===== src/rtl/alu_op_encoder_pkg.sv =====
// Shared CPU defines: ALU operation codes, RV32I opcode/funct constants,
// and the ALU-class instruction decoder used by the operand encoder.
package alu_op_encoder_pkg;

    // ALU operation codes; the ALU consumes these directly.
    typedef enum logic [3:0] {
        OP_NOP  = 4'b0000,
        OP_ADD  = 4'b0001,
        OP_SUB  = 4'b0010,
        OP_SLT  = 4'b0011,
        OP_AND  = 4'b0100,
        OP_OR   = 4'b0101,
        OP_XOR  = 4'b0110,
        OP_SLL  = 4'b0111,
        OP_SRL  = 4'b1000,
        OP_SRA  = 4'b1001,
        OP_SLTU = 4'b1011
    } alu_op_e;

    // RV32I major opcodes handled by the ALU path.
    localparam logic [6:0] OPC_OP     = 7'b0110011;
    localparam logic [6:0] OPC_OP_IMM = 7'b0010011;
    localparam logic [6:0] OPC_LUI    = 7'b0110111;
    localparam logic [6:0] OPC_AUIPC  = 7'b0010111;

    // funct3 encodings for OP / OP-IMM.
    localparam logic [2:0] F3_ADD_SUB = 3'b000;
    localparam logic [2:0] F3_SLL     = 3'b001;
    localparam logic [2:0] F3_SLT     = 3'b010;
    localparam logic [2:0] F3_SLTU    = 3'b011;
    localparam logic [2:0] F3_XOR     = 3'b100;
    localparam logic [2:0] F3_SRL_SRA = 3'b101;
    localparam logic [2:0] F3_OR      = 3'b110;
    localparam logic [2:0] F3_AND     = 3'b111;

    // funct7 encodings: base and alternate (SUB/SRA/SRAI).
    localparam logic [6:0] F7_BASE = 7'b0000000;
    localparam logic [6:0] F7_ALT  = 7'b0100000;

    // Operand source selects.
    typedef enum logic [1:0] {
        A_SEL_ZERO,
        A_SEL_RS1,
        A_SEL_PC
    } a_sel_e;

    typedef enum logic [2:0] {
        B_SEL_RS2,
        B_SEL_RS2_SHAMT,
        B_SEL_IMM_I,
        B_SEL_SHAMT_I,
        B_SEL_IMM_U
    } b_sel_e;

    typedef struct packed {
        logic    legal;
        alu_op_e op;
        a_sel_e  a_sel;
        b_sel_e  b_sel;
        logic    use_rs1;
        logic    use_rs2;
    } decode_t;

    // One in-flight writeback slot.
    typedef struct packed {
        logic [4:0] rd;
        logic       we;
    } inflight_t;

    // Classify an instruction word; anything not listed stays illegal/NOP.
    function automatic decode_t decode_instr(input logic [31:0] instr);
        decode_t    d;
        logic [6:0] opc;
        logic [2:0] f3;
        logic [6:0] f7;
        opc       = instr[6:0];
        f3        = instr[14:12];
        f7        = instr[31:25];
        d.legal   = 1'b0;
        d.op      = OP_NOP;
        d.a_sel   = A_SEL_ZERO;
        d.b_sel   = B_SEL_RS2;
        d.use_rs1 = 1'b0;
        d.use_rs2 = 1'b0;
        case (opc)
            OPC_OP: begin
                d.a_sel   = A_SEL_RS1;
                d.use_rs1 = 1'b1;
                d.use_rs2 = 1'b1;
                if (f7 == F7_BASE) begin
                    d.legal = 1'b1;
                    case (f3)
                        F3_ADD_SUB: d.op = OP_ADD;
                        F3_SLL:     begin d.op = OP_SLL; d.b_sel = B_SEL_RS2_SHAMT; end
                        F3_SLT:     d.op = OP_SLT;
                        F3_SLTU:    d.op = OP_SLTU;
                        F3_XOR:     d.op = OP_XOR;
                        F3_SRL_SRA: begin d.op = OP_SRL; d.b_sel = B_SEL_RS2_SHAMT; end
                        F3_OR:      d.op = OP_OR;
                        F3_AND:     d.op = OP_AND;
                    endcase
                end else if (f7 == F7_ALT && f3 == F3_ADD_SUB) begin
                    d.legal = 1'b1;
                    d.op    = OP_SUB;
                end else if (f7 == F7_ALT && f3 == F3_SRL_SRA) begin
                    d.legal = 1'b1;
                    d.op    = OP_SRA;
                    d.b_sel = B_SEL_RS2_SHAMT;
                end
            end
            OPC_OP_IMM: begin
                d.a_sel   = A_SEL_RS1;
                d.b_sel   = B_SEL_IMM_I;
                d.use_rs1 = 1'b1;
                case (f3)
                    F3_ADD_SUB: begin d.legal = 1'b1; d.op = OP_ADD;  end
                    F3_SLT:     begin d.legal = 1'b1; d.op = OP_SLT;  end
                    F3_SLTU:    begin d.legal = 1'b1; d.op = OP_SLTU; end
                    F3_XOR:     begin d.legal = 1'b1; d.op = OP_XOR;  end
                    F3_OR:      begin d.legal = 1'b1; d.op = OP_OR;   end
                    F3_AND:     begin d.legal = 1'b1; d.op = OP_AND;  end
                    F3_SLL: begin
                        d.b_sel = B_SEL_SHAMT_I;
                        if (f7 == F7_BASE) begin
                            d.legal = 1'b1;
                            d.op    = OP_SLL;
                        end
                    end
                    F3_SRL_SRA: begin
                        d.b_sel = B_SEL_SHAMT_I;
                        if (f7 == F7_BASE) begin
                            d.legal = 1'b1;
                            d.op    = OP_SRL;
                        end else if (f7 == F7_ALT) begin
                            d.legal = 1'b1;
                            d.op    = OP_SRA;
                        end
                    end
                endcase
            end
            OPC_LUI: begin
                d.legal = 1'b1;
                d.op    = OP_ADD;
                d.a_sel = A_SEL_ZERO;
                d.b_sel = B_SEL_IMM_U;
            end
            OPC_AUIPC: begin
                d.legal = 1'b1;
                d.op    = OP_ADD;
                d.a_sel = A_SEL_PC;
                d.b_sel = B_SEL_IMM_U;
            end
            default: ;
        endcase
        return d;
    endfunction

endpackage


===== src/rtl/alu_op_encoder_if.sv =====
// Decode-to-ALU bus: upstream instruction/register-file side and ALU issue side.
interface alu_op_encoder_if #(
    parameter int unsigned XLEN = 32
);
    logic            HALT;
    logic            INSTR_VALID;
    logic [31:0]     INSTR;
    logic [31:0]     PC;
    logic [XLEN-1:0] RS1_DATA;
    logic [XLEN-1:0] RS2_DATA;
    logic [4:0]      RS1_ADDR;
    logic [4:0]      RS2_ADDR;
    logic [3:0]      OP_VAL;
    logic [XLEN-1:0] A;
    logic [XLEN-1:0] B;
    logic [4:0]      RD_ADDR;
    logic            RD_WE;
    logic            STALL;
    logic            ILLEGAL;

    // Upstream (fetch / register file / testbench) view.
    modport master (
        output HALT, INSTR_VALID, INSTR, PC, RS1_DATA, RS2_DATA,
        input  RS1_ADDR, RS2_ADDR, OP_VAL, A, B, RD_ADDR, RD_WE, STALL, ILLEGAL
    );

    // Encoder view.
    modport slave (
        input  HALT, INSTR_VALID, INSTR, PC, RS1_DATA, RS2_DATA,
        output RS1_ADDR, RS2_ADDR, OP_VAL, A, B, RD_ADDR, RD_WE, STALL, ILLEGAL
    );
endinterface


===== src/rtl/alu_hazard_tracker.sv =====
// In-flight destination tracker: a shift register of {rd, we} per issue slot
// and the read-after-write compare against the current source registers.
module alu_hazard_tracker
    import alu_op_encoder_pkg::*;
#(
    parameter int unsigned DEPTH = 2
) (
    input  logic       clk_i,
    input  logic       rst_ni,
    input  logic       halt_i,
    input  logic [4:0] rs1_addr_i,
    input  logic       rs1_used_i,
    input  logic [4:0] rs2_addr_i,
    input  logic       rs2_used_i,
    input  logic [4:0] push_rd_i,
    input  logic       push_we_i,
    output logic       hazard_o
);

    inflight_t pipe_q [DEPTH];
    inflight_t pipe_d [DEPTH];

    // Slot 0 takes the issue of this cycle, older slots move down one.
    always_comb begin
        pipe_d[0].rd = push_rd_i;
        pipe_d[0].we = push_we_i;
        for (int unsigned i = 1; i < DEPTH; i++) begin
            pipe_d[i] = pipe_q[i-1];
        end
    end

    // Shift every non-halted cycle; reset wins over halt.
    always_ff @(posedge clk_i) begin
        if (!rst_ni) begin
            for (int unsigned i = 0; i < DEPTH; i++) begin
                pipe_q[i] <= '0;
            end
        end else if (!halt_i) begin
            for (int unsigned i = 0; i < DEPTH; i++) begin
                pipe_q[i] <= pipe_d[i];
            end
        end
    end

    // A used, nonzero source matching any writing slot is a hazard.
    always_comb begin
        hazard_o = 1'b0;
        for (int unsigned i = 0; i < DEPTH; i++) begin
            if (pipe_q[i].we) begin
                if (rs1_used_i && rs1_addr_i != 5'd0 && rs1_addr_i == pipe_q[i].rd) begin
                    hazard_o = 1'b1;
                end
                if (rs2_used_i && rs2_addr_i != 5'd0 && rs2_addr_i == pipe_q[i].rd) begin
                    hazard_o = 1'b1;
                end
            end
        end
    end

endmodule


===== src/rtl/alu_op_encoder.sv =====
// ALU operand encoder: decodes RV32I ALU-class instructions into a registered
// op code plus operands, interlocking on in-flight register writes.
module alu_op_encoder
    import alu_op_encoder_pkg::*;
#(
    parameter int unsigned INFLIGHT_DEPTH = 2,
    parameter int unsigned XLEN           = 32
) (
    input  logic            CK_REF,
    input  logic            RST_N,
    alu_op_encoder_if.slave bus
);

    typedef enum logic {
        ST_RUN,
        ST_STALL
    } state_e;

    state_e          state_q, state_d;
    alu_op_e         op_q, op_d;
    logic [XLEN-1:0] a_q, a_d;
    logic [XLEN-1:0] b_q, b_d;
    logic [4:0]      rd_q, rd_d;
    logic            we_q, we_d;
    logic            ill_q, ill_d;

    decode_t          dec;
    logic             rs1_used;
    logic             rs2_used;
    logic             hazard;
    logic             issue;
    logic signed [11:0] imm12;
    logic signed [31:0] immu32;
    logic [XLEN-1:0]  imm_i;
    logic [XLEN-1:0]  imm_u;
    logic [XLEN-1:0]  shamt_i;
    logic [XLEN-1:0]  shamt_r;
    logic [XLEN-1:0]  pc_x;

    assign dec          = decode_instr(bus.INSTR);
    assign bus.RS1_ADDR = bus.INSTR[19:15];
    assign bus.RS2_ADDR = bus.INSTR[24:20];

    // Only legal ALU instructions read sources; LUI/AUIPC read none.
    assign rs1_used = bus.INSTR_VALID && dec.legal && dec.use_rs1;
    assign rs2_used = bus.INSTR_VALID && dec.legal && dec.use_rs2;

    // Immediates built at XLEN; signed locals give sign extension on resize.
    assign imm12   = bus.INSTR[31:20];
    assign immu32  = {bus.INSTR[31:12], 12'b0};
    assign imm_i   = XLEN'(imm12);
    assign imm_u   = XLEN'(immu32);
    assign shamt_i = XLEN'(bus.INSTR[24:20]);
    assign shamt_r = XLEN'(bus.RS2_DATA[4:0]);
    assign pc_x    = XLEN'(bus.PC);

    alu_hazard_tracker #(
        .DEPTH (INFLIGHT_DEPTH)
    ) u_tracker (
        .clk_i      (CK_REF),
        .rst_ni     (RST_N),
        .halt_i     (bus.HALT),
        .rs1_addr_i (bus.INSTR[19:15]),
        .rs1_used_i (rs1_used),
        .rs2_addr_i (bus.INSTR[24:20]),
        .rs2_used_i (rs2_used),
        .push_rd_i  (rd_d),
        .push_we_i  (we_d),
        .hazard_o   (hazard)
    );

    assign bus.STALL = hazard;
    assign issue     = bus.INSTR_VALID && dec.legal && !hazard;

    // FSM next state: stall while any used source is still being written.
    always_comb begin
        state_d = state_q;
        case (state_q)
            ST_RUN:   if (hazard)  state_d = ST_STALL;
            ST_STALL: if (!hazard) state_d = ST_RUN;
            default:  state_d = ST_RUN;
        endcase
    end

    // Issue next state: NOP unless a legal, hazard-free instruction is offered.
    always_comb begin
        op_d  = OP_NOP;
        a_d   = '0;
        b_d   = '0;
        rd_d  = '0;
        we_d  = 1'b0;
        ill_d = bus.INSTR_VALID && !dec.legal;
        if (issue) begin
            op_d = dec.op;
            case (dec.a_sel)
                A_SEL_RS1: a_d = bus.RS1_DATA;
                A_SEL_PC:  a_d = pc_x;
                default:   a_d = '0;
            endcase
            case (dec.b_sel)
                B_SEL_RS2:       b_d = bus.RS2_DATA;
                B_SEL_RS2_SHAMT: b_d = shamt_r;
                B_SEL_IMM_I:     b_d = imm_i;
                B_SEL_SHAMT_I:   b_d = shamt_i;
                B_SEL_IMM_U:     b_d = imm_u;
                default:         b_d = '0;
            endcase
            // Writes to x0 are dropped here so they never create a hazard.
            rd_d = bus.INSTR[11:7];
            we_d = (bus.INSTR[11:7] != 5'd0);
        end
    end

    // State and output registers; reset overrides halt, halt freezes all.
    always_ff @(posedge CK_REF) begin
        if (!RST_N) begin
            state_q <= ST_RUN;
            op_q    <= OP_NOP;
            a_q     <= '0;
            b_q     <= '0;
            rd_q    <= '0;
            we_q    <= 1'b0;
            ill_q   <= 1'b0;
        end else if (!bus.HALT) begin
            state_q <= state_d;
            op_q    <= op_d;
            a_q     <= a_d;
            b_q     <= b_d;
            rd_q    <= rd_d;
            we_q    <= we_d;
            ill_q   <= ill_d;
        end
    end

    assign bus.OP_VAL  = op_q;
    assign bus.A       = a_q;
    assign bus.B       = b_q;
    assign bus.RD_ADDR = rd_q;
    assign bus.RD_WE   = we_q;
    assign bus.ILLEGAL = ill_q;

endmodule


===== src/flat_wrapper.sv =====
// flat-port wrapper written by rule: the top's interface ports become plain ports
module alu_op_encoder_flat import alu_op_encoder_pkg::*;
#(
    parameter int unsigned INFLIGHT_DEPTH = 2,
    parameter int unsigned XLEN           = 32
)
  (CK_REF, RST_N, bus_HALT, bus_INSTR_VALID, bus_INSTR, bus_PC, bus_RS1_DATA, bus_RS2_DATA, bus_RS1_ADDR, bus_RS2_ADDR, bus_OP_VAL, bus_A, bus_B, bus_RD_ADDR, bus_RD_WE, bus_STALL, bus_ILLEGAL);
  alu_op_encoder_if #(.XLEN(XLEN)) bus_i ();
  input  logic CK_REF;
  input  logic RST_N;
  input wire logic [$bits(bus_i.HALT)-1:0] bus_HALT;
  input wire logic [$bits(bus_i.INSTR_VALID)-1:0] bus_INSTR_VALID;
  input wire logic [$bits(bus_i.INSTR)-1:0] bus_INSTR;
  input wire logic [$bits(bus_i.PC)-1:0] bus_PC;
  input wire logic [$bits(bus_i.RS1_DATA)-1:0] bus_RS1_DATA;
  input wire logic [$bits(bus_i.RS2_DATA)-1:0] bus_RS2_DATA;
  output wire logic [$bits(bus_i.RS1_ADDR)-1:0] bus_RS1_ADDR;
  output wire logic [$bits(bus_i.RS2_ADDR)-1:0] bus_RS2_ADDR;
  output wire logic [$bits(bus_i.OP_VAL)-1:0] bus_OP_VAL;
  output wire logic [$bits(bus_i.A)-1:0] bus_A;
  output wire logic [$bits(bus_i.B)-1:0] bus_B;
  output wire logic [$bits(bus_i.RD_ADDR)-1:0] bus_RD_ADDR;
  output wire logic [$bits(bus_i.RD_WE)-1:0] bus_RD_WE;
  output wire logic [$bits(bus_i.STALL)-1:0] bus_STALL;
  output wire logic [$bits(bus_i.ILLEGAL)-1:0] bus_ILLEGAL;
  assign bus_i.HALT = bus_HALT;
  assign bus_i.INSTR_VALID = bus_INSTR_VALID;
  assign bus_i.INSTR = bus_INSTR;
  assign bus_i.PC = bus_PC;
  assign bus_i.RS1_DATA = bus_RS1_DATA;
  assign bus_i.RS2_DATA = bus_RS2_DATA;
  assign bus_RS1_ADDR = bus_i.RS1_ADDR;
  assign bus_RS2_ADDR = bus_i.RS2_ADDR;
  assign bus_OP_VAL = bus_i.OP_VAL;
  assign bus_A = bus_i.A;
  assign bus_B = bus_i.B;
  assign bus_RD_ADDR = bus_i.RD_ADDR;
  assign bus_RD_WE = bus_i.RD_WE;
  assign bus_STALL = bus_i.STALL;
  assign bus_ILLEGAL = bus_i.ILLEGAL;
  alu_op_encoder #(.INFLIGHT_DEPTH(INFLIGHT_DEPTH), .XLEN(XLEN)) u_core (.CK_REF(CK_REF), .RST_N(RST_N), .bus(bus_i));
endmodule

===== config.mk =====
export PLATFORM = asap7
export DESIGN_NAME = alu_op_encoder_flat
export DESIGN_NICKNAME = d
export VERILOG_FILES = /design/src/rtl/alu_op_encoder_pkg.sv /design/src/rtl/alu_op_encoder_if.sv /design/src/rtl/alu_hazard_tracker.sv /design/src/rtl/alu_op_encoder.sv /design/src/flat_wrapper.sv
export SDC_FILE = /design/constraint.sdc
export NUM_CORES = 1
export LEC_CHECK = 0
export BUFFER_PORTS_ARGS = -buffer_cell BUFx2_ASAP7_75t_R
export CORE_AREA = 0.5 0.5 16.6 8.8
export CORNER = TC
export DETAILED_ROUTE_END_ITERATION = 10
export DIE_AREA = 0 0 17.1 9.3
export MAX_ROUTING_LAYER = M5
export PLACE_DENSITY = 0.86
export RECOVER_POWER = 25
export REMOVE_ABC_BUFFERS = 1
export SETUP_SLACK_MARGIN = 30.0
export SYNTH_ARGS = -nofsm -noshare
export SYNTH_HDL_FRONTEND = slang
export SYNTH_SLANG_ARGS = --single-unit

===== constraint.sdc =====
# times in ps, capacitances in fF
create_clock -name CK_REF -period 660 [get_ports CK_REF]
set_input_delay 0 -clock CK_REF [delete_from_list [all_inputs] [get_ports CK_REF]]
set_output_delay 0 -clock CK_REF [all_outputs]
set_load 2 [all_outputs]

===== asap7_excerpts/config.mk =====
# From asap7/config.mk (excerpt)
# The design's config.mk overrides what is set with ?=.
export DONT_USE_CELLS          = *x1p*_ASAP7* *xp*_ASAP7*
export DONT_USE_CELLS          += SDF* ICG*
export PLACE_DENSITY ?= 0.60
export MIN_ROUTING_LAYER       ?= M2
export MIN_CLK_ROUTING_LAYER   ?= M4
export MAX_ROUTING_LAYER       ?= M7

===== asap7_excerpts/tech.lef =====
# From asap7/lef/asap7_tech_1x_201209.lef (excerpt)
LAYER M1
  TYPE ROUTING ;
  DIRECTION VERTICAL ;
  PITCH 0.036 ;
  WIDTH 0.018 ;
END M1
LAYER M2
  TYPE ROUTING ;
  DIRECTION HORIZONTAL ;
  WIDTH 0.018 ;
  PITCH 0.045 0.036 ;
END M2
LAYER M3
  TYPE ROUTING ;
  DIRECTION VERTICAL ;
  PITCH 0.036 ;
  WIDTH 0.018 ;
END M3
LAYER M4
  TYPE ROUTING ;
  DIRECTION HORIZONTAL ;
  PITCH 0.048 ;
  WIDTH 0.024 ;
END M4
LAYER M5
  TYPE ROUTING ;
  DIRECTION VERTICAL ;
  PITCH 0.048 ;
  WIDTH 0.024 ;
END M5
LAYER M6
  TYPE ROUTING ;
  DIRECTION HORIZONTAL ;
  PITCH 0.064 ;
  WIDTH 0.032 ;
END M6
LAYER M7
  TYPE ROUTING ;
  DIRECTION VERTICAL ;
  PITCH 0.064 ;
  WIDTH 0.032 ;
  TYPE ROUTING ;
  DIRECTION VERTICAL ;
END M7
# From asap7/lef/asap7sc7p5t_28_R_1x_220121a.lef (excerpt)
SITE asap7sc7p5t
  CLASS CORE ;
  SIZE 0.054 BY 0.270 ;
END asap7sc7p5t

===== asap7_excerpts/setRC.tcl =====
# From asap7/setRC.tcl (excerpt)
# Resistance in kohm and capacitance in fF, per um of wire. Final timing uses extracted values instead.
set_layer_rc -layer M2 -resistance 4.62311E-02 -capacitance 1.84542E-01
set_layer_rc -layer M3 -resistance 3.63251E-02 -capacitance 1.53955E-01
set_layer_rc -layer M4 -resistance 2.03083E-02 -capacitance 1.89434E-01
set_layer_rc -layer M5 -resistance 1.93005E-02 -capacitance 1.71593E-01
set_layer_rc -layer M6 -resistance 1.18619E-02 -capacitance 1.76146E-01
set_layer_rc -layer M7 -resistance 1.25311E-02 -capacitance 1.47030E-01
set_wire_rc -signal -resistance 3.23151E-02 -capacitance 1.73323E-01
set_wire_rc -clock -resistance 5.13971E-02 -capacitance 1.44549E-01

===== asap7_excerpts/cells.lib =====
/* An excerpt, not the whole library; the values are those that the flow read. Cells: for some kinds
   of gate, the type with the most instances after synthesis of run 1. It also covers part of the
   worst setup path after synthesis of run 1. Delay tables are given for some arcs of that path, cut
   to the rows and columns near its slews and loads. Of an arc's conditions, only those that set its
   delay on the path are kept. Further tables are examples, with their first few index points only.
   Units and nominal conditions, the same in each file, are given once. Other cells, attributes and
   tables are omitted. */
/* asap7/lib/NLDM/asap7sc7p5t_AO_RVT_TT_nldm_211120.lib.gz */
library (asap7sc7p5t_AO_RVT_TT_nldm_211120) {
  delay_model : table_lookup;
  capacitive_load_unit (1,ff);
  leakage_power_unit : "1pW";
  time_unit : "1ps";
  voltage_unit : "1V";
  input_threshold_pct_fall : 50;
  input_threshold_pct_rise : 50;
  nom_temperature : 25;
  nom_voltage : 0.7;
  output_threshold_pct_fall : 50;
  output_threshold_pct_rise : 50;
  slew_lower_threshold_pct_fall : 10;
  slew_lower_threshold_pct_rise : 10;
  slew_upper_threshold_pct_fall : 90;
  slew_upper_threshold_pct_rise : 90;
  operating_conditions (PVT_0P7V_25C) {
    process : 1;
    temperature : 25;
    voltage : 0.7;
  }
  lu_table_template (delay_template_7x7_x1) {
    variable_1 : input_net_transition;
    variable_2 : total_output_net_capacitance;
  }
  cell (AO32x1_ASAP7_75t_R) {
    area : 0.11664;
    pin (Y) {
      direction : output;
      function : "(A1 * A2 * A3) + (B1 * B2)";
      timing () {
        related_pin : "B2";
        timing_sense : positive_unate;
        timing_type : combinational;
        when : "(A1 * A2 * !A3 * B1)";
        cell_fall (delay_template_7x7_x1) {
          index_1 ("10, 20");
          index_2 ("1.44, 2.88, 5.76");
          values ( \
            "33.5554, 39.3002, 49.4119", \
            "36.674, 42.4203, 52.5362" \
          );
        }
      }
    }
    pin (A1) {
      direction : input;
      capacitance : 0.502399;
    }
    pin (A2) {
      direction : input;
      capacitance : 0.416872;
    }
    pin (A3) {
      direction : input;
      capacitance : 0.465327;
    }
    pin (B1) {
      direction : input;
      capacitance : 0.443051;
    }
    pin (B2) {
      direction : input;
      capacitance : 0.401133;
    }
  }
  cell (AO33x2_ASAP7_75t_R) {
    area : 0.1458;
    pin (Y) {
      direction : output;
      function : "(A1 * A2 * A3) + (B1 * B2 * B3)";
      timing () {
        related_pin : "A2";
        timing_sense : positive_unate;
        timing_type : combinational;
        when : "(A1 * A3 * B1 * B2 * !B3)";
        cell_fall (delay_template_7x7_x1) {
          index_1 ("5, 10");
          index_2 ("1.44, 2.88");
          values ( \
            "39.9588, 44.1705", \
            "41.414, 45.6339" \
          );
        }
      }
    }
    pin (A1) {
      direction : input;
      capacitance : 0.492687;
    }
    pin (A2) {
      direction : input;
      capacitance : 0.428966;
    }
    pin (A3) {
      direction : input;
      capacitance : 0.462165;
    }
    pin (B1) {
      direction : input;
      capacitance : 0.525446;
    }
    pin (B2) {
      direction : input;
      capacitance : 0.467888;
    }
    pin (B3) {
      direction : input;
      capacitance : 0.489034;
    }
  }
}
/* asap7/lib/NLDM/asap7sc7p5t_INVBUF_RVT_TT_nldm_220122.lib.gz */
library (asap7sc7p5t_INVBUF_RVT_TT_nldm_211120) {
  lu_table_template (delay_template_7x7_x1) {
    variable_1 : input_net_transition;
    variable_2 : total_output_net_capacitance;
  }
  cell (BUFx6f_ASAP7_75t_R) {
    area : 0.1458;
    pin (Y) {
      direction : output;
      function : "A";
      timing () {
        related_pin : "A";
        timing_sense : positive_unate;
        timing_type : combinational;
        cell_rise (delay_template_7x7_x1) {
          index_1 ("20, 40, 80");
          index_2 ("2.88, 5.76, 11.52");
          values ( \
            "19.7255, 22.1322, 26.3731", \
            "24.7103, 27.1907, 31.4782", \
            "31.5073, 34.1041, 38.4662" \
          );
        }
      }
    }
    pin (A) {
      direction : input;
      capacitance : 1.20287;
    }
  }
  cell (INVx1_ASAP7_75t_R) {
    area : 0.04374;
    leakage_power () {
      value : 51.1588;
    }
    pin (Y) {
      direction : output;
      function : "!A";
    }
    pin (A) {
      direction : input;
      capacitance : 0.619928;
    }
  }
}
/* asap7/lib/NLDM/asap7sc7p5t_SEQ_RVT_TT_nldm_220123.lib */
library (asap7sc7p5t_SEQ_RVT_TT_nldm_220123) {
  lu_table_template (delay_template_7x7) {
    variable_1 : input_net_transition;
    variable_2 : total_output_net_capacitance;
  }
  power_lut_template (passive_power_template_7x1) {
    variable_1 : input_transition_time;
  }
  cell (DFFHQNx1_ASAP7_75t_R) {
    area : 0.2916;
    leakage_power () {
      value : 229.737;
    }
    pin (QN) {
      direction : output;
      function : "IQN";
      timing () {
        related_pin : "CLK";
        timing_sense : non_unate;
        timing_type : rising_edge;
        cell_fall (delay_template_7x7) {
          index_1 ("5, 10, 20");
          index_2 ("1.44, 2.88, 5.76, 11.52");
          values ( \
            "50.6291, 58.9449, 71.3712, 92.0028", \
            "52.3665, 60.6831, 73.1098, 93.7363", \
            "55.6394, 63.9543, 76.3841, 97.0178" \
          );
        }
      }
    }
    pin (CLK) {
      direction : input;
      capacitance : 0.474736;
      internal_power () {
        when : "(!D * !QN)";
        fall_power (passive_power_template_7x1) {
          index_1 ("5, 10, 20");
          values ( \
            "0.573837, 0.570405, 0.564506" \
          );
        }
      }
    }
    pin (D) {
      direction : input;
      capacitance : 0.558822;
    }
    ff (IQN,IQNN) {
      clocked_on : "CLK";
      next_state : "!D";
    }
  }
}
/* asap7/lib/NLDM/asap7sc7p5t_SIMPLE_RVT_TT_nldm_211120.lib.gz */
library (asap7sc7p5t_SIMPLE_RVT_TT_nldm_211120) {
  lu_table_template (delay_template_7x7_x1) {
    variable_1 : input_net_transition;
    variable_2 : total_output_net_capacitance;
  }
  cell (AND4x1_ASAP7_75t_R) {
    area : 0.10206;
    pin (Y) {
      direction : output;
      function : "(A * B * C * D)";
      timing () {
        related_pin : "D";
        timing_sense : positive_unate;
        timing_type : combinational;
        cell_fall (delay_template_7x7_x1) {
          index_1 ("5, 10");
          index_2 ("0.72, 1.44");
          values ( \
            "15.9667, 18.724", \
            "17.7459, 20.509" \
          );
        }
      }
    }
    pin (A) {
      direction : input;
      capacitance : 0.59462;
    }
    pin (B) {
      direction : input;
      capacitance : 0.552521;
    }
    pin (C) {
      direction : input;
      capacitance : 0.549304;
    }
    pin (D) {
      direction : input;
      capacitance : 0.567779;
    }
  }
  cell (NOR2x1_ASAP7_75t_R) {
    area : 0.08748;
    leakage_power () {
      value : 82.0628;
    }
    pin (Y) {
      direction : output;
      function : "(!A * !B)";
    }
    pin (A) {
      direction : input;
      capacitance : 1.00136;
    }
    pin (B) {
      direction : input;
      capacitance : 1.01718;
    }
  }
  cell (NOR3x2_ASAP7_75t_R) {
    area : 0.2916;
    pin (Y) {
      direction : output;
      function : "(!A * !B * !C)";
      timing () {
        related_pin : "B";
        timing_sense : negative_unate;
        timing_type : combinational;
        cell_rise (delay_template_7x7_x1) {
          index_1 ("20, 40");
          index_2 ("2.88, 5.76, 11.52");
          values ( \
            "18.6342, 24.459, 35.8973", \
            "22.4083, 29.201, 41.0278" \
          );
        }
      }
    }
    pin (A) {
      direction : input;
      capacitance : 2.66285;
    }
    pin (B) {
      direction : input;
      capacitance : 2.60414;
    }
    pin (C) {
      direction : input;
      capacitance : 2.40228;
    }
  }
  cell (XOR2x2_ASAP7_75t_R) {
    area : 0.16038;
    pin (Y) {
      direction : output;
      function : "(A * !B) + (!A * B)";
      timing () {
        related_pin : "A";
        timing_sense : positive_unate;
        timing_type : combinational;
        when : "!B";
        cell_fall (delay_template_7x7_x1) {
          index_1 ("20, 40, 80");
          index_2 ("1.44, 2.88, 5.76");
          values ( \
            "30.7629, 34.3756, 40.287", \
            "37.2892, 40.904, 46.8308", \
            "47.2866, 51.0769, 57.1851" \
          );
        }
      }
    }
    pin (A) {
      direction : input;
      capacitance : 0.920837;
    }
    pin (B) {
      direction : input;
      capacitance : 0.972031;
    }
  }
}

**Word-level counts from Yosys, hierarchy flattened**

Memories as Yosys holds them, arrays and structs flattened.
Cells that the tools add are included.

- Bits in registers: 75
- Latch bits: 0
- RAM bits: 12
- Bits in read-only memories: 0
- Bits of input ports: 132
- Output and inout port bits: 86
- Logic and storage cells: 89
- Memories: 1

- Add/sub/neg operators: 0
- Multipliers: 0
- Div/mod/pow operators: 0
- Order comparisons: 0
- Equality and inequality tests: 22
- Shift-type cells: 0
- Muxes and demuxes: 35
- Bitwise gates (word level): 2
- Reduce and logical (&&, ||, !) cells: 23

Memory list:

| name | words | width | read ports | clocked after Yosys merged registers in | wr ports | RTL line | RTL |
|---|---|---|---|---|---|---|---|
| u_core.u_tracker.pipe_q | 2 | 6 | 2 | 0 | 2 | alu_hazard_tracker.sv:20 | `inflight_t pipe_q [DEPTH];` |

Operator list:

| operator | count |
|---|---|
| 32-bit case mux with 5 select lines | 1 |
| 32-bit two-way mux | 2 |
| 32-bit case mux with 2 select lines | 1 |
| 10-bit case mux with 4 select lines | 1 |
| 5-bit case mux with 8 select lines | 1 |
| 5-bit two-way mux | 7 |
| 4-bit case mux with 8 select lines | 1 |
| 7-bit by 6-bit == test with 1-bit output, second input constant | 3 |
| 5-bit == test | 4 |
| 1-bit two-way mux | 16 |
| 3-bit == test, second input constant | 5 |
| 5-bit nonzero test | 3 |
| 7-bit by 5-bit == test with 1-bit output, second input constant | 2 |
| 1-bit logical AND | 13 |
| 3-bit by 2-bit == test with 1-bit output, second input constant | 4 |
| 6-bit two-way mux | 2 |
| 7-bit zero test | 1 |
| 3-bit by 1-bit == test with 1-bit output, second input constant | 2 |
| 3-bit zero test | 2 |
| 3-bit two-way mux | 2 |
| 4-bit two-way mux | 1 |
| 2-bit OR reduction | 2 |
| 2-bit by 1-bit == test with 1-bit output, second input constant | 1 |
| 2-bit == test, second input constant | 1 |
| 2 further kinds | 4 |

**Depth between registers and ports, before layout**

Gate-level depths: netlist of run 1.

- Depth in word-level cells: 20
- Gate-level depth with buffers: 7
- Gate-level depth less buffers: 6

**Modules after synthesis**

A second synthesis of run 1 with hierarchy kept.

- Cell total of the unflattened synthesis: 613
- Area total of the unflattened synthesis: 73.687 um^2

By module, submodules not included:

| module | instances | cells each | area an instance (um^2) | sequential area each (um^2) |
|---|---|---|---|---|
| alu_op_encoder | 1 | 535 | 62.665 | 21.870 |
| alu_hazard_tracker | 1 | 78 | 11.022 | 3.499 |

**Worst setup path before layout of run 1**

No wires, ideal clock.

- Kind: register to register
- From: memory u_core.u_tracker.pipe_q[0][4] (netlist name)
- To: register u_core.rd_q[0], in the netlist u_core.bus.RD_ADDR[0]
- Library setup time: 17.0 ps
- Arrival: 272.8 ps
- Data required time: 643.0 ps
- Slack: 370.2 ps
- Cell stages (with the launch flop): 8
- Path buffers: 1
- Period minus slack after synthesis: 289.8 ps
- Path through: DFFHQNx1 XOR2x2 AND4x1 AO33x2 AO32x1 NOR3x2 BUFx6f AO21x2

RTL lines:

| what | RTL line | RTL |
|---|---|---|
| start: declaration | alu_hazard_tracker.sv:20 |  |
| end signal: assignment | alu_op_encoder.sv:129 | `rd_q <= rd_d;` |
| end: declaration | alu_op_encoder.sv:23 | `logic [4:0] rd_q, rd_d;` |

**Use of the excerpt's cells after synthesis of run 1**

Instances and area:

| cell type | count | area (um^2) |
|---|---|---|
| INVx1 | 93 | 4.068 |
| DFFHQNx1 | 87 | 25.369 |
| NOR2x1 | 82 | 7.173 |
| AO32x1 | 44 | 5.132 |
| XOR2x2 | 20 | 3.208 |
| BUFx6f | 10 | 1.458 |
| AND4x1 | 4 | 0.408 |
| AO33x2 | 2 | 0.292 |
| NOR3x2 | 1 | 0.292 |
| other types (22) | 207 | 21.068 |
| total | 550 | 68.468 |

**Worst setup path after synthesis of run 1, arc by arc**

No wires, ideal clock.

- Kind: register to register
- Launch clock arrival: 0.0 ps

Arcs:

| cell type | arc | edges | slew at the input (ps) | load capacitance (fF) | arc delay (ps) | output arrival (ps) |
|---|---|---|---|---|---|---|
| DFFHQNx1 | CLK to QN | rise to fall | 0.0 | 3.46 | 59.7 | 59.7 |
| XOR2x2 | A to Y | fall to fall | 38.7 | 0.55 | 34.6 | 94.3 |
| AND4x1 | D to Y | fall to fall | 9.4 | 0.43 | 16.4 | 110.7 |
| AO33x2 | A2 to Y | fall to fall | 6.7 | 0.40 | 37.4 | 148.2 |
| AO32x1 | B2 to Y | fall to fall | 11.9 | 3.14 | 40.8 | 189.0 |
| NOR3x2 | B to Y | fall to rise | 27.4 | 9.61 | 34.0 | 223.0 |
| BUFx6f | A to Y | rise to rise | 50.9 | 5.72 | 29.0 | 252.0 |
| AO21x2 | A2 to Y | rise to rise | 14.0 | 0.56 | 20.8 | 272.8 |

- Arrival: 272.8 ps
- Data required time: 643.0 ps
- Slack: 370.2 ps

==> flow_results.xml, run 1 <==
<?xml version="1.0" encoding="UTF-8"?>
<metrics>
  <group name="critical_path">
    <metric name="max_stage_delay" unit="ps">83</metric>
    <metric name="crit_path_cell_trace" unit="">XOR2x2 -&gt; AND4x1 -&gt; AO33x2 -&gt; AO32x1 -&gt; NOR3x2 -&gt; BUFx3 -&gt; AO21x2 -&gt; BUFx2</metric>
    <metric name="timing.critical_path.from" unit="">u_core.u_tracker.pipe_q[0][4]</metric>
    <metric name="timing.critical_path.from_type" unit="">register</metric>
    <metric name="worst_r2r_path_depth" unit="">8</metric>
    <metric name="crit_arrival" unit="ps">489</metric>
    <metric name="worst-path-stages" unit="">8</metric>
    <metric name="cp.buffers_inverters" unit="">2</metric>
    <metric name="worstSetupPathType" unit="">register to register</metric>
    <metric name="timing.reg2reg.setup_slack" unit="ps">226</metric>
    <metric name="crit-reg2reg-capture" unit="">u_core.bus.A[27]</metric>
    <metric name="slowest_cp_cell" unit="">NOR3x2_ASAP7_75t_R</metric>
    <metric name="rr_startpoint" unit="">u_core.u_tracker.pipe_q[0][4]</metric>
    <metric name="endpoint" unit="">u_core.bus.A[27]</metric>
    <metric name="timing.critical_path.to_type" unit="">register</metric>
    <metric name="crit_fanout" unit="">48</metric>
    <metric name="critical_path_required" unit="ps">715</metric>
    <metric name="critical_path.top_delay_family" unit="">compound AO/OA/AOI/OAI gates</metric>
  </group>
  <group name="global_route">
    <metric name="global_route_wire_length_before_repair" unit="microns">3019</metric>
    <metric name="pin_count_of_the_biggest_net_entering_global_routing" unit="">69</metric>
    <metric name="global_route.usage.total" unit="">0.1882</metric>
    <metric name="first_global_vias" unit="">6540</metric>
    <metric name="grt.overflow.total" unit="">0</metric>
  </group>
  <group name="die">
    <metric name="fp.dieW" unit="microns">17.10</metric>
    <metric name="start_util" unit="">0.5270</metric>
    <metric name="rows" unit="">30</metric>
    <metric name="design.die.area" unit="sq um">159.0</metric>
    <metric name="num_io_pins" unit="">218</metric>
    <metric name="vertical_extent_of_the_die" unit="microns">9.300</metric>
    <metric name="floorplan_core_area" unit="sq um">129.9</metric>
  </group>
  <group name="sta">
    <metric name="final_min_period_over_clock_period" unit="">0.6573</metric>
    <metric name="final.setup_skew" unit="ps">4.990</metric>
    <metric name="fin_setup_tns" unit="ps">0</metric>
    <metric name="hold_violations" unit="">0</metric>
    <metric name="rsz_0062_raised_after_global_routing" unit="">false</metric>
    <metric name="achievable-frequency" unit="MHz">2305</metric>
    <metric name="maxSlewHeadroom" unit="">0.2903</metric>
    <metric name="post-route-min-period" unit="ps">433.8</metric>
    <metric name="finalSetupViolations" unit="">0</metric>
    <metric name="slew_violations" unit="">0</metric>
    <metric name="worst_pin_slew" unit="ps">227.1</metric>
  </group>
  <group name="cts">
    <metric name="cts_buffers" unit="">9</metric>
    <metric name="clock_network_latency_to_the_later_pin_of_the_worst_skew_pair" unit="ps">66</metric>
    <metric name="postCtsHoldBufs" unit="">162</metric>
    <metric name="clkSlewWorstSetupHoldPaths" unit="ps">30</metric>
    <metric name="htree_levels" unit="">3</metric>
    <metric name="tritoncts" unit="">done</metric>
    <metric name="cts_root_buf" unit="">BUFx4_ASAP7_75t_R</metric>
    <metric name="postCtsSetupBuffers" unit="">0</metric>
    <metric name="clock-sinks" unit="">87</metric>
    <metric name="max-clock-path-buffers" unit="">2</metric>
    <metric name="cts_resized" unit="">0</metric>
  </group>
  <group name="logic_synthesis">
    <metric name="synthFlopType" unit="">DFFHQNx1_ASAP7_75t_R</metric>
    <metric name="synthArstFlopShare" unit="">0</metric>
    <metric name="yosys_reg_bits" unit="">87</metric>
    <metric name="syn-instance-count" unit="">550</metric>
    <metric name="cell_area_after_technology_mapping" unit="sq um">68.47</metric>
    <metric name="synth_largest_area_cell" unit="">DFFHQNx1_ASAP7_75t_R</metric>
    <metric name="synth.yosys.warnings" unit="">1</metric>
    <metric name="part_of_the_yosys_area_used_for_sequential_elements" unit="">0.3705</metric>
    <metric name="synth_cell_type_count" unit="">31</metric>
    <metric name="synthTopCellsByCount" unit="">93 x INVx1_ASAP7_75t_R, 87 x DFFHQNx1_ASAP7_75t_R, 82 x NOR2x1_ASAP7_75t_R</metric>
    <metric name="mean_instance_size_in_the_synthesized_netlist" unit="sq um">0.1245</metric>
    <metric name="synthTopCellsByArea" unit="">DFFHQNx1_ASAP7_75t_R 37%, AO21x2_ASAP7_75t_R 12%, NOR2x1_ASAP7_75t_R 10%</metric>
    <metric name="synthMostInstantiatedCell" unit="">INVx1_ASAP7_75t_R</metric>
    <metric name="post-synth-top-area-fraction" unit="">0.3705</metric>
  </group>
  <group name="routing">
    <metric name="route.final.wire_length" unit="microns">2161</metric>
    <metric name="dr.first_iter.drc_count" unit="">156</metric>
    <metric name="drt_first_pass_iters" unit="">4</metric>
    <metric name="via_count" unit="">7383</metric>
    <metric name="drc_errors" unit="">0</metric>
    <metric name="route.antenna.remaining_nets" unit="">0</metric>
    <metric name="vias_per_cell" unit="">6.952</metric>
    <metric name="wl_per_cell" unit="microns">2.035</metric>
  </group>
  <group name="worst_hold_path">
    <metric name="hold_path_class" unit="">input pin to register</metric>
  </group>
  <group name="status">
    <metric name="run_status" unit="">finished clean</metric>
  </group>
  <group name="placement">
    <metric name="placed_cell_area" unit="sq um">82.29</metric>
    <metric name="dpl.hpwl" unit="microns">1246</metric>
    <metric name="place.gp.congestion" unit="">0.6473</metric>
    <metric name="port_buffers" unit="">217</metric>
  </group>
  <group name="pwr">
    <metric name="static-leakage-power" unit="nW">103.7</metric>
    <metric name="ir_drop" unit="mV">1.576</metric>
    <metric name="power.density" unit="nW/um^2">3184</metric>
  </group>
  <group name="run">
    <metric name="number_of_maximum_capacitance_violations" unit="">0</metric>
  </group>
  <group name="cells_and_area">
    <metric name="n_fill_cell" unit="">554</metric>
    <metric name="layout-drive-gt1-share" unit="">0.6238</metric>
    <metric name="areaGrowthSynthToFinish" unit="%">51.21</metric>
    <metric name="finalNetCount" unit="">1129</metric>
    <metric name="finish.instance_area" unit="sq um">103.5</metric>
    <metric name="num_antenna_cells" unit="">0</metric>
  </group>
</metrics>
-- where the power goes --
part / switching [mW] / internal [mW] / total, mW
clock network: 0.0590 / 0.0548 / 0.114
logic: 0.0246 / 0.0347 / 0.0594
registers: 0.000817 / 0.156 / 0.156
-- through the flow --
step           total power, mW    util  cells  setup slack, ps  hold WS, ps
2_1_floorplan           0.1806       -    503            230.2            0
4_1_cts                 0.3192  0.7409    962            234.3       -26.63
5_1_grt                 0.3351  0.7970   1062            216.1       0.6777
3_5_place_dp            0.2021  0.6334    784            218.0        31.83
6_report                0.3297  0.7970   1062            226.2        1.020
3_3_place_gp            0.2015  0.6334    784            230.8        30.91
-- flip-flops by register name, indices dropped and copies added, names as in the netlist --
| name | count |
|---|---|
| u_core.bus.ILLEGAL | 1 |
| u_core.bus.B | 32 |
| u_core.bus.A | 32 |
| u_core.u_tracker.pipe_q | 12 |
| u_core.bus.RD_ADDR | 5 |
| u_core.bus.RD_WE | 1 |
| u_core.bus.OP_VAL | 4 |
-- layer usage --
layer | track usage | part of all wire | routed length [microns] | vias to the layer above
M1 | - | - | - | 2775
M4 | 0.05243 | 0.15 | 316 | 137
M7 | - | 0 | 0 | -
M3 | 0.2741 | 0.48 | 1037 | 752
M6 | - | 0 | 0 | 0
M5 | 0.04764 | 0.050 | 107 | 0
M2 | 0.3371 | 0.32 | 700 | 3719
-- final cells by class --
type,count,area [sq um],share of cell area
repair buffers,483,35.33,0.3412
inverters,93,4.068,0.03929
well taps,60,1.750,0.01690
clock buffers,13,1.793,0.01732
flip-flops and latches,87,25.37,0.2450
clock inverters,3,0.3499,0.003380
multi-input cells,323,34.88,0.3369
-- cell families after synthesis --
family | synth area share
xor gates and xnor gates | 0.04919
and+or+nand+nor | 0.1780
buffers and inverters | 0.1201
DFF | 0.3705
AOI/OAI and AO/OA | 0.2822
-- worst register-to-register path, stage by stage, from the launching register on --
cell	delay, ps
DFFHQNx1_ASAP7_75t_R	73
XOR2x2_ASAP7_75t_R	37
AND4x1_ASAP7_75t_R	18
AO33x2_ASAP7_75t_R	39
AO32x1_ASAP7_75t_R	42
NOR3x2_ASAP7_75t_R	83
BUFx3_ASAP7_75t_R	73
AO21x2_ASAP7_75t_R	41
BUFx2_ASAP7_75t_R	18
-- worst min-delay path by stage --
stage	startpoint	end	slack, ps	cells past startpoint
finish	bus_INSTR[5]	u_core.bus.OP_VAL[1]	1	5
global route	bus_INSTR[12]	u_core.bus.B[12]	0.7	4
CTS	bus_RS1_DATA[19]	u_core.bus.A[19]	-27	3
detailed placement	bus_INSTR[8]	u_core.u_tracker.pipe_q[0][2]	32	2
global placement	bus_INSTR[10]	u_core.bus.RD_ADDR[3]	31	2
floorplan	bus_INSTR[15]	bus_RS1_ADDR[0]	0	0
-- cells in the final DEF (no fill, tap or decap), drive strengths merged --
cell / count
AND5: 2
AND2: 5
AO31: 1
INV: 96
OR2: 3
OA21: 6
OR5: 5
AO33: 2
NAND3: 1
AO221: 20
OR4: 8
AOI21: 1
AND3: 4
BUF: 496
AO32: 44
AND4: 4
DFFHQN: 87
AO21: 85
OA211: 6
NAND2: 11
XNOR2: 1
XOR2: 20
NOR2: 82
OAI21: 5
OR3: 5
NOR3: 1
AO22: 1
Note: power is estimated with default switching activity, not from simulation.
==> run 2: changes to the inputs <==
CORE_AREA = 0.5 0.5 17.2 9.1   (was 0.5 0.5 16.6 8.8)
DIE_AREA = 0 0 17.7 9.6   (was 0 0 17.1 9.3)
PLACE_DENSITY = 0.81   (was 0.86)
clock period = 410 ps   (was 660 ps; I/O delays follow)
==> run 2 against run 1 <==
  * Power is 61% higher
  * Sequential cell count unchanged
  * Non-clock buffer count increased by 4
  * First-iteration DRC count rose by 14%
  * Final area is 0.42% higher
  * Largest cell class unchanged
  * Register-to-register slack worse by 200 ps
  * Die area up 6.8%
  * Critical endpoint is now u_core.bus.B[9]
  * Via count fell by 0.69%
  * Critical path type unchanged
==> flow_results.xml, run 2 (same netlist as run 1, synthesis figures left out) <==
<?xml version="1.0" encoding="UTF-8"?>
<metrics>
  <group name="routing">
    <metric name="vias_per_cell" unit="">6.865</metric>
    <metric name="route.final.wire_length" unit="microns">2112</metric>
    <metric name="drt_first_pass_iters" unit="">4</metric>
    <metric name="drc_errors" unit="">0</metric>
    <metric name="dr.first_iter.drc_count" unit="">178</metric>
    <metric name="via_count" unit="">7332</metric>
    <metric name="wl_per_cell" unit="microns">1.978</metric>
    <metric name="route.antenna.remaining_nets" unit="">0</metric>
  </group>
  <group name="cts">
    <metric name="clkSlewWorstSetupHoldPaths" unit="ps">30</metric>
    <metric name="clock-sinks" unit="">87</metric>
    <metric name="tritoncts" unit="">done</metric>
    <metric name="htree_levels" unit="">3</metric>
    <metric name="cts_root_buf" unit="">BUFx4_ASAP7_75t_R</metric>
    <metric name="postCtsSetupBuffers" unit="">0</metric>
    <metric name="cts_buffers" unit="">9</metric>
    <metric name="max-clock-path-buffers" unit="">2</metric>
    <metric name="clock_network_latency_to_the_later_pin_of_the_worst_skew_pair" unit="ps">66</metric>
  </group>
  <group name="cells_and_area">
    <metric name="finish.instance_area" unit="sq um">104.0</metric>
    <metric name="layout-drive-gt1-share" unit="">0.6252</metric>
    <metric name="layout_common_cells" unit="">481 x BUFx2_ASAP7_75t_R, 93 x INVx1_ASAP7_75t_R, 87 x DFFHQNx1_ASAP7_75t_R</metric>
    <metric name="most_common_cell_after_layout_fill_and_taps_aside" unit="">BUFx2_ASAP7_75t_R</metric>
    <metric name="num_antenna_cells" unit="">0</metric>
    <metric name="n_fill_cell" unit="">620</metric>
    <metric name="finalNetCount" unit="">1133</metric>
    <metric name="final_cells" unit="">1068</metric>
    <metric name="areaGrowthSynthToFinish" unit="%">51.85</metric>
  </group>
  <group name="worst_hold_path">
    <metric name="whs_path_depth" unit="">5</metric>
    <metric name="hold_path_class" unit="">input pin to register</metric>
    <metric name="worstHoldStart" unit="">bus_INSTR[5]</metric>
    <metric name="min_delay_worst_endpoint" unit="">u_core.bus.OP_VAL[3]</metric>
  </group>
  <group name="critical_path">
    <metric name="max_stage_delay" unit="ps">72</metric>
    <metric name="critical_path.top_delay_family" unit="">compound AO/OA/AOI/OAI gates</metric>
    <metric name="slowest_cp_cell" unit="">DFFHQNx1_ASAP7_75t_R</metric>
    <metric name="crit-reg2reg-capture" unit="">u_core.bus.B[9]</metric>
    <metric name="timing.critical_path.from_type" unit="">register</metric>
    <metric name="worstSetupPathType" unit="">register to register</metric>
    <metric name="crit_arrival" unit="ps">447</metric>
    <metric name="timing.critical_path.to_type" unit="">register</metric>
    <metric name="critical_path_required" unit="ps">472</metric>
    <metric name="crit_fanout" unit="">40</metric>
    <metric name="worst_r2r_path_depth" unit="">8</metric>
    <metric name="timing.reg2reg.setup_slack" unit="ps">25</metric>
    <metric name="cp.buffers_inverters" unit="">2</metric>
    <metric name="crit_path_cell_trace" unit="">XOR2x2 -&gt; AND4x1 -&gt; AO33x2 -&gt; AO32x1 -&gt; NOR3x2 -&gt; BUFx6f -&gt; AO21x2 -&gt; BUFx2</metric>
    <metric name="rr_startpoint" unit="">u_core.u_tracker.pipe_q[0][4]</metric>
  </group>
  <group name="pwr">
    <metric name="ir_drop" unit="mV">2.810</metric>
    <metric name="static-leakage-power" unit="nW">104.1</metric>
    <metric name="power.density" unit="nW/um^2">5117</metric>
  </group>
  <group name="die">
    <metric name="rows" unit="">31</metric>
    <metric name="start_util" unit="">0.4918</metric>
    <metric name="fp.dieW" unit="microns">17.70</metric>
    <metric name="vertical_extent_of_the_die" unit="microns">9.600</metric>
    <metric name="floorplan_core_area" unit="sq um">139.2</metric>
    <metric name="design.die.area" unit="sq um">169.9</metric>
    <metric name="num_io_pins" unit="">218</metric>
  </group>
  <group name="sta">
    <metric name="finalSetupViolations" unit="">0</metric>
    <metric name="slew_violations" unit="">0</metric>
    <metric name="final.setup_skew" unit="ps">5.380</metric>
    <metric name="final_min_period_over_clock_period" unit="">0.9383</metric>
    <metric name="worst_pin_slew" unit="ps">176.3</metric>
    <metric name="finalHoldWorstSlack" unit="ps">3.162</metric>
    <metric name="hold_violations" unit="">0</metric>
    <metric name="maxSlewHeadroom" unit="">0.4490</metric>
    <metric name="rsz_0062_raised_after_global_routing" unit="">false</metric>
    <metric name="fin_setup_tns" unit="ps">0</metric>
    <metric name="post-route-min-period" unit="ps">384.7</metric>
    <metric name="achievable-frequency" unit="MHz">2599</metric>
  </group>
  <group name="placement">
    <metric name="dp_cells" unit="">788</metric>
    <metric name="place.gp.congestion" unit="">0.6443</metric>
    <metric name="port_buffers" unit="">217</metric>
    <metric name="placed_cell_area" unit="sq um">82.58</metric>
    <metric name="dpl.hpwl" unit="microns">1247</metric>
  </group>
  <group name="global_route">
    <metric name="global_route.usage.total" unit="">0.1793</metric>
    <metric name="first_global_vias" unit="">6469</metric>
    <metric name="grt.overflow.total" unit="">0</metric>
    <metric name="pin_count_of_the_biggest_net_entering_global_routing" unit="">53</metric>
    <metric name="global_route_wire_length_before_repair" unit="microns">3031</metric>
  </group>
  <group name="run">
    <metric name="number_of_maximum_capacitance_violations" unit="">0</metric>
  </group>
  <group name="status">
    <metric name="run_status" unit="">finished clean</metric>
  </group>
</metrics>
## run 2: layer usage
layer	vias to the layer above	wire length, microns	global-route usage
M1	2783	-	-
M2	3654	715	0.3129
M3	741	1005	0.2718
M4	154	291	0.05106
M5	0	101	0.03740
M6	0	0	-
M7	-	0	-
## run 2: worst max-delay path by stage
stage                                  start               endpoint  slack (ps)  cells after the start
2_1_floorplan                       bus_HALT  u_core.bus.RD_ADDR[0]         -20                      3
3_3_place_gp   u_core.u_tracker.pipe_q[0][3]       u_core.bus.B[11]          76                      7
3_5_place_dp   u_core.u_tracker.pipe_q[0][4]       u_core.bus.A[19]          66                      7
4_1_cts        u_core.u_tracker.pipe_q[0][4]        u_core.bus.B[5]          48                      8
5_1_grt        u_core.u_tracker.pipe_q[0][4]       u_core.bus.A[27]          25                      8
6_report       u_core.u_tracker.pipe_q[0][4]        u_core.bus.B[9]          25                      8
## run 2: layout make-up
cell class | instances | area [sq um] | area share
clock buffer | 12 | 1.764 | 0.01697
clock inverter | 4 | 0.3791 | 0.003646
inverter | 93 | 4.068 | 0.03912
multi-input combinational | 323 | 34.88 | 0.3354
sequential | 87 | 25.37 | 0.2440
tap | 62 | 1.808 | 0.01739
timing repair buffer | 487 | 35.71 | 0.3434
## run 2: what timing repair did
| item | in CTS | in global routing |
|---|---|---|
| hold buffers | 165 | 99 |
| endpoints found under the hold margin | 86 | 37 |
| resized for setup | 0 | 0 |
## run 2: report_power, final
group	leakage, nW	internal, mW	switching, mW
Sequential	19.1	0.251	0.00130
Combinational	82.1	0.0569	0.0397
Clock	2.86	0.0897	0.0938
Total	104	0.397	0.135
## run 2: worst register-to-register path: stages, from the launching register on
cell                  delay, ps
DFFHQNx1_ASAP7_75t_R         72
XOR2x2_ASAP7_75t_R           42
AND4x1_ASAP7_75t_R           30
AO33x2_ASAP7_75t_R           30
AO32x1_ASAP7_75t_R           37
NOR3x2_ASAP7_75t_R           44
BUFx6f_ASAP7_75t_R           41
AO21x2_ASAP7_75t_R           65
BUFx2_ASAP7_75t_R            21
## run 2: per-stage QoR
step                power [mW]  setup WS [ps]  utilization
floorplan               0.2906         -19.76            -
global placement        0.3245          76.30       0.5932
detailed placement      0.3251          66.44       0.5932
CTS                     0.5162          47.60       0.6950
global route            0.5426          25.36       0.7469
finish                  0.5321          25.30       0.7469
==> run 3: changes to the inputs <==
CORE_AREA = 0.5 0.5 20.4 10.7   (was 0.5 0.5 17.2 9.1)
DIE_AREA = 0 0 20.9 11.2   (was 0 0 17.7 9.6)
PLACE_DENSITY = 0.62   (was 0.81)
==> run 3 against run 2 <==
  * Critical path depth is the same
  * Clock skew about the same
  * Global-route usage down 4.7 points
  * Largest cell class unchanged
  * Die area rose by 38%
  * First-iteration DRC count decreased by 3.9%
==> flow_results.xml, run 3 (same netlist as run 1, synthesis figures left out) <==
<?xml version="1.0" encoding="UTF-8"?>
<metrics>
  <group name="status">
    <metric name="run_status" unit="">finished clean</metric>
  </group>
  <group name="global_route">
    <metric name="pin_count_of_the_biggest_net_entering_global_routing" unit="">53</metric>
    <metric name="grt.overflow.total" unit="">0</metric>
    <metric name="global_route.usage.total" unit="">0.1318</metric>
    <metric name="global_route_wire_length_before_repair" unit="microns">3007</metric>
    <metric name="first_global_vias" unit="">6371</metric>
  </group>
  <group name="die">
    <metric name="design.die.area" unit="sq um">234.1</metric>
    <metric name="fp.dieW" unit="microns">20.90</metric>
    <metric name="floorplan_core_area" unit="sq um">198.0</metric>
    <metric name="vertical_extent_of_the_die" unit="microns">11.20</metric>
    <metric name="rows" unit="">37</metric>
    <metric name="num_io_pins" unit="">218</metric>
    <metric name="start_util" unit="">0.3458</metric>
  </group>
  <group name="cts">
    <metric name="cts_root_buf" unit="">BUFx4_ASAP7_75t_R</metric>
    <metric name="cts_buffers" unit="">9</metric>
    <metric name="clock_network_latency_to_the_later_pin_of_the_worst_skew_pair" unit="ps">67</metric>
    <metric name="postCtsHoldBufs" unit="">166</metric>
    <metric name="tritoncts" unit="">done</metric>
    <metric name="max-clock-path-buffers" unit="">2</metric>
    <metric name="postCtsSetupBuffers" unit="">0</metric>
    <metric name="htree_levels" unit="">3</metric>
    <metric name="clkSlewWorstSetupHoldPaths" unit="ps">28</metric>
    <metric name="clock-sinks" unit="">87</metric>
    <metric name="cts_resized" unit="">0</metric>
  </group>
  <group name="critical_path">
    <metric name="crit_path_cell_trace" unit="">XOR2x2 -&gt; AND4x1 -&gt; AO33x2 -&gt; AO32x1 -&gt; NOR3x2 -&gt; BUFx6f -&gt; AO21x2 -&gt; BUFx2</metric>
    <metric name="critical_path_required" unit="ps">473</metric>
    <metric name="max_stage_delay" unit="ps">70</metric>
    <metric name="timing.critical_path.from_type" unit="">register</metric>
    <metric name="worstSetupPathType" unit="">register to register</metric>
    <metric name="timing.critical_path.to_type" unit="">register</metric>
    <metric name="crit_arrival" unit="ps">410</metric>
    <metric name="slowest_cp_cell" unit="">DFFHQNx1_ASAP7_75t_R</metric>
    <metric name="crit_fanout" unit="">40</metric>
  </group>
  <group name="sta">
    <metric name="rsz_0062_raised_after_global_routing" unit="">false</metric>
    <metric name="achievable-frequency" unit="MHz">2886</metric>
    <metric name="finalSetupViolations" unit="">0</metric>
    <metric name="hold_violations" unit="">0</metric>
    <metric name="final.setup_skew" unit="ps">5.416</metric>
    <metric name="finalHoldWorstSlack" unit="ps">5.524</metric>
    <metric name="slew_violations" unit="">0</metric>
    <metric name="worst_pin_slew" unit="ps">183.9</metric>
    <metric name="fin_setup_tns" unit="ps">0</metric>
    <metric name="final_min_period_over_clock_period" unit="">0.8452</metric>
    <metric name="maxSlewHeadroom" unit="">0.4253</metric>
    <metric name="post-route-min-period" unit="ps">346.5</metric>
  </group>
  <group name="routing">
    <metric name="via_count" unit="">7101</metric>
    <metric name="route.antenna.remaining_nets" unit="">0</metric>
    <metric name="drc_errors" unit="">0</metric>
    <metric name="wl_per_cell" unit="microns">1.875</metric>
    <metric name="route.final.wire_length" unit="microns">2033</metric>
    <metric name="drt_first_pass_iters" unit="">6</metric>
    <metric name="vias_per_cell" unit="">6.551</metric>
    <metric name="dr.first_iter.drc_count" unit="">171</metric>
  </group>
  <group name="placement">
    <metric name="port_buffers" unit="">217</metric>
    <metric name="dpl.hpwl" unit="microns">1338</metric>
    <metric name="place.gp.congestion" unit="">0.6423</metric>
  </group>
  <group name="cells_and_area">
    <metric name="num_antenna_cells" unit="">0</metric>
    <metric name="most_common_cell_after_layout_fill_and_taps_aside" unit="">BUFx2_ASAP7_75t_R</metric>
    <metric name="layout_common_cells" unit="">486 x BUFx2_ASAP7_75t_R, 93 x INVx1_ASAP7_75t_R, 87 x DFFHQNx1_ASAP7_75t_R</metric>
    <metric name="areaGrowthSynthToFinish" unit="%">52.75</metric>
    <metric name="finalNetCount" unit="">1137</metric>
    <metric name="layout-drive-gt1-share" unit="">0.6267</metric>
  </group>
  <group name="run">
    <metric name="number_of_maximum_capacitance_violations" unit="">0</metric>
  </group>
  <group name="worst_hold_path">
    <metric name="hold_path_class" unit="">input pin to register</metric>
  </group>
  <group name="pwr">
    <metric name="static-leakage-power" unit="nW">105.0</metric>
    <metric name="ir_drop" unit="mV">2.248</metric>
    <metric name="power.density" unit="nW/um^2">4972</metric>
  </group>
</metrics>
run 3: cell count changes in the layout (fill, tap and decap cells not counted), sizes merged:
cell	before	now
BUF	499	506
INV	97	94
run 3: routing by layer:
metal  track usage  up-vias  wire [microns]
M5         0.03181        0              92
M4         0.03969      138             298
M2          0.2440     3539             775
M6               -        0               0
M3          0.1819      633             867
M1               -     2791               -
M7               -        -               0
run 3: worst paths after layout:
| path | start | end | slack [ps] | cells past startpoint |
|---|---|---|---|---|
| worst max-delay path | u_core.u_tracker.pipe_q[0][4] | u_core.bus.B[5] | 63 | 8 |
| worst min-delay path | bus_HALT | u_core.u_tracker.pipe_q[0][7] | 6 | 3 |
| worst max register to register | u_core.u_tracker.pipe_q[0][4] | u_core.bus.B[5] | 63 | 8 |
| worst min register to register | u_core.bus.RD_ADDR[0] | u_core.bus.RD_ADDR[0] | 74 | 2 |
run 3: layout make-up:
type	count	area, sq um
Clock inverter	1	0.07290
Sequential cell	87	25.37
Fill cell	1057	93.40
Inverter	93	4.068
Tap cell	74	2.158
Multi-Input combinational cell	323	34.88
Clock buffer	15	1.895
Timing Repair Buffer	491	36.14
run 3: worst max-delay path: cells and delay by family (launching register included):
family | cells | cell delay [ps]
flip-flops | 1 | 70
buffers and inverters | 2 | 49
AO/OA/AOI/OAI | 3 | 109
AND/OR/NAND/NOR | 2 | 53
XOR/XNOR | 1 | 41
run 3: through the flow:
stage	util	power [mW]	std cells	instance area (sq um)	worst slack [ps]
6_report	0.5282	0.5199	1084	104.6	63.47
5_1_grt	0.5282	0.5353	1084	104.6	58.54
4_1_cts	0.4914	0.5087	984	97.29	73.55
3_5_place_dp	0.4204	0.3263	802	83.22	100.3
3_3_place_gp	0.4204	0.3256	802	83.22	105.6
2_1_floorplan	-	0.2906	503	64.31	-19.76
run 3: where the power goes:
| group | switching [mW] | leakage (nW) | total, mW | internal [mW] |
|---|---|---|---|---|
| Clock | 0.0862 | 2.52 | 0.173 | 0.0864 |
| Combinational | 0.0386 | 83.5 | 0.0953 | 0.0566 |
| Sequential | 0.00128 | 19.1 | 0.252 | 0.251 |
| Total | 0.126 | 105 | 0.520 | 0.394 |
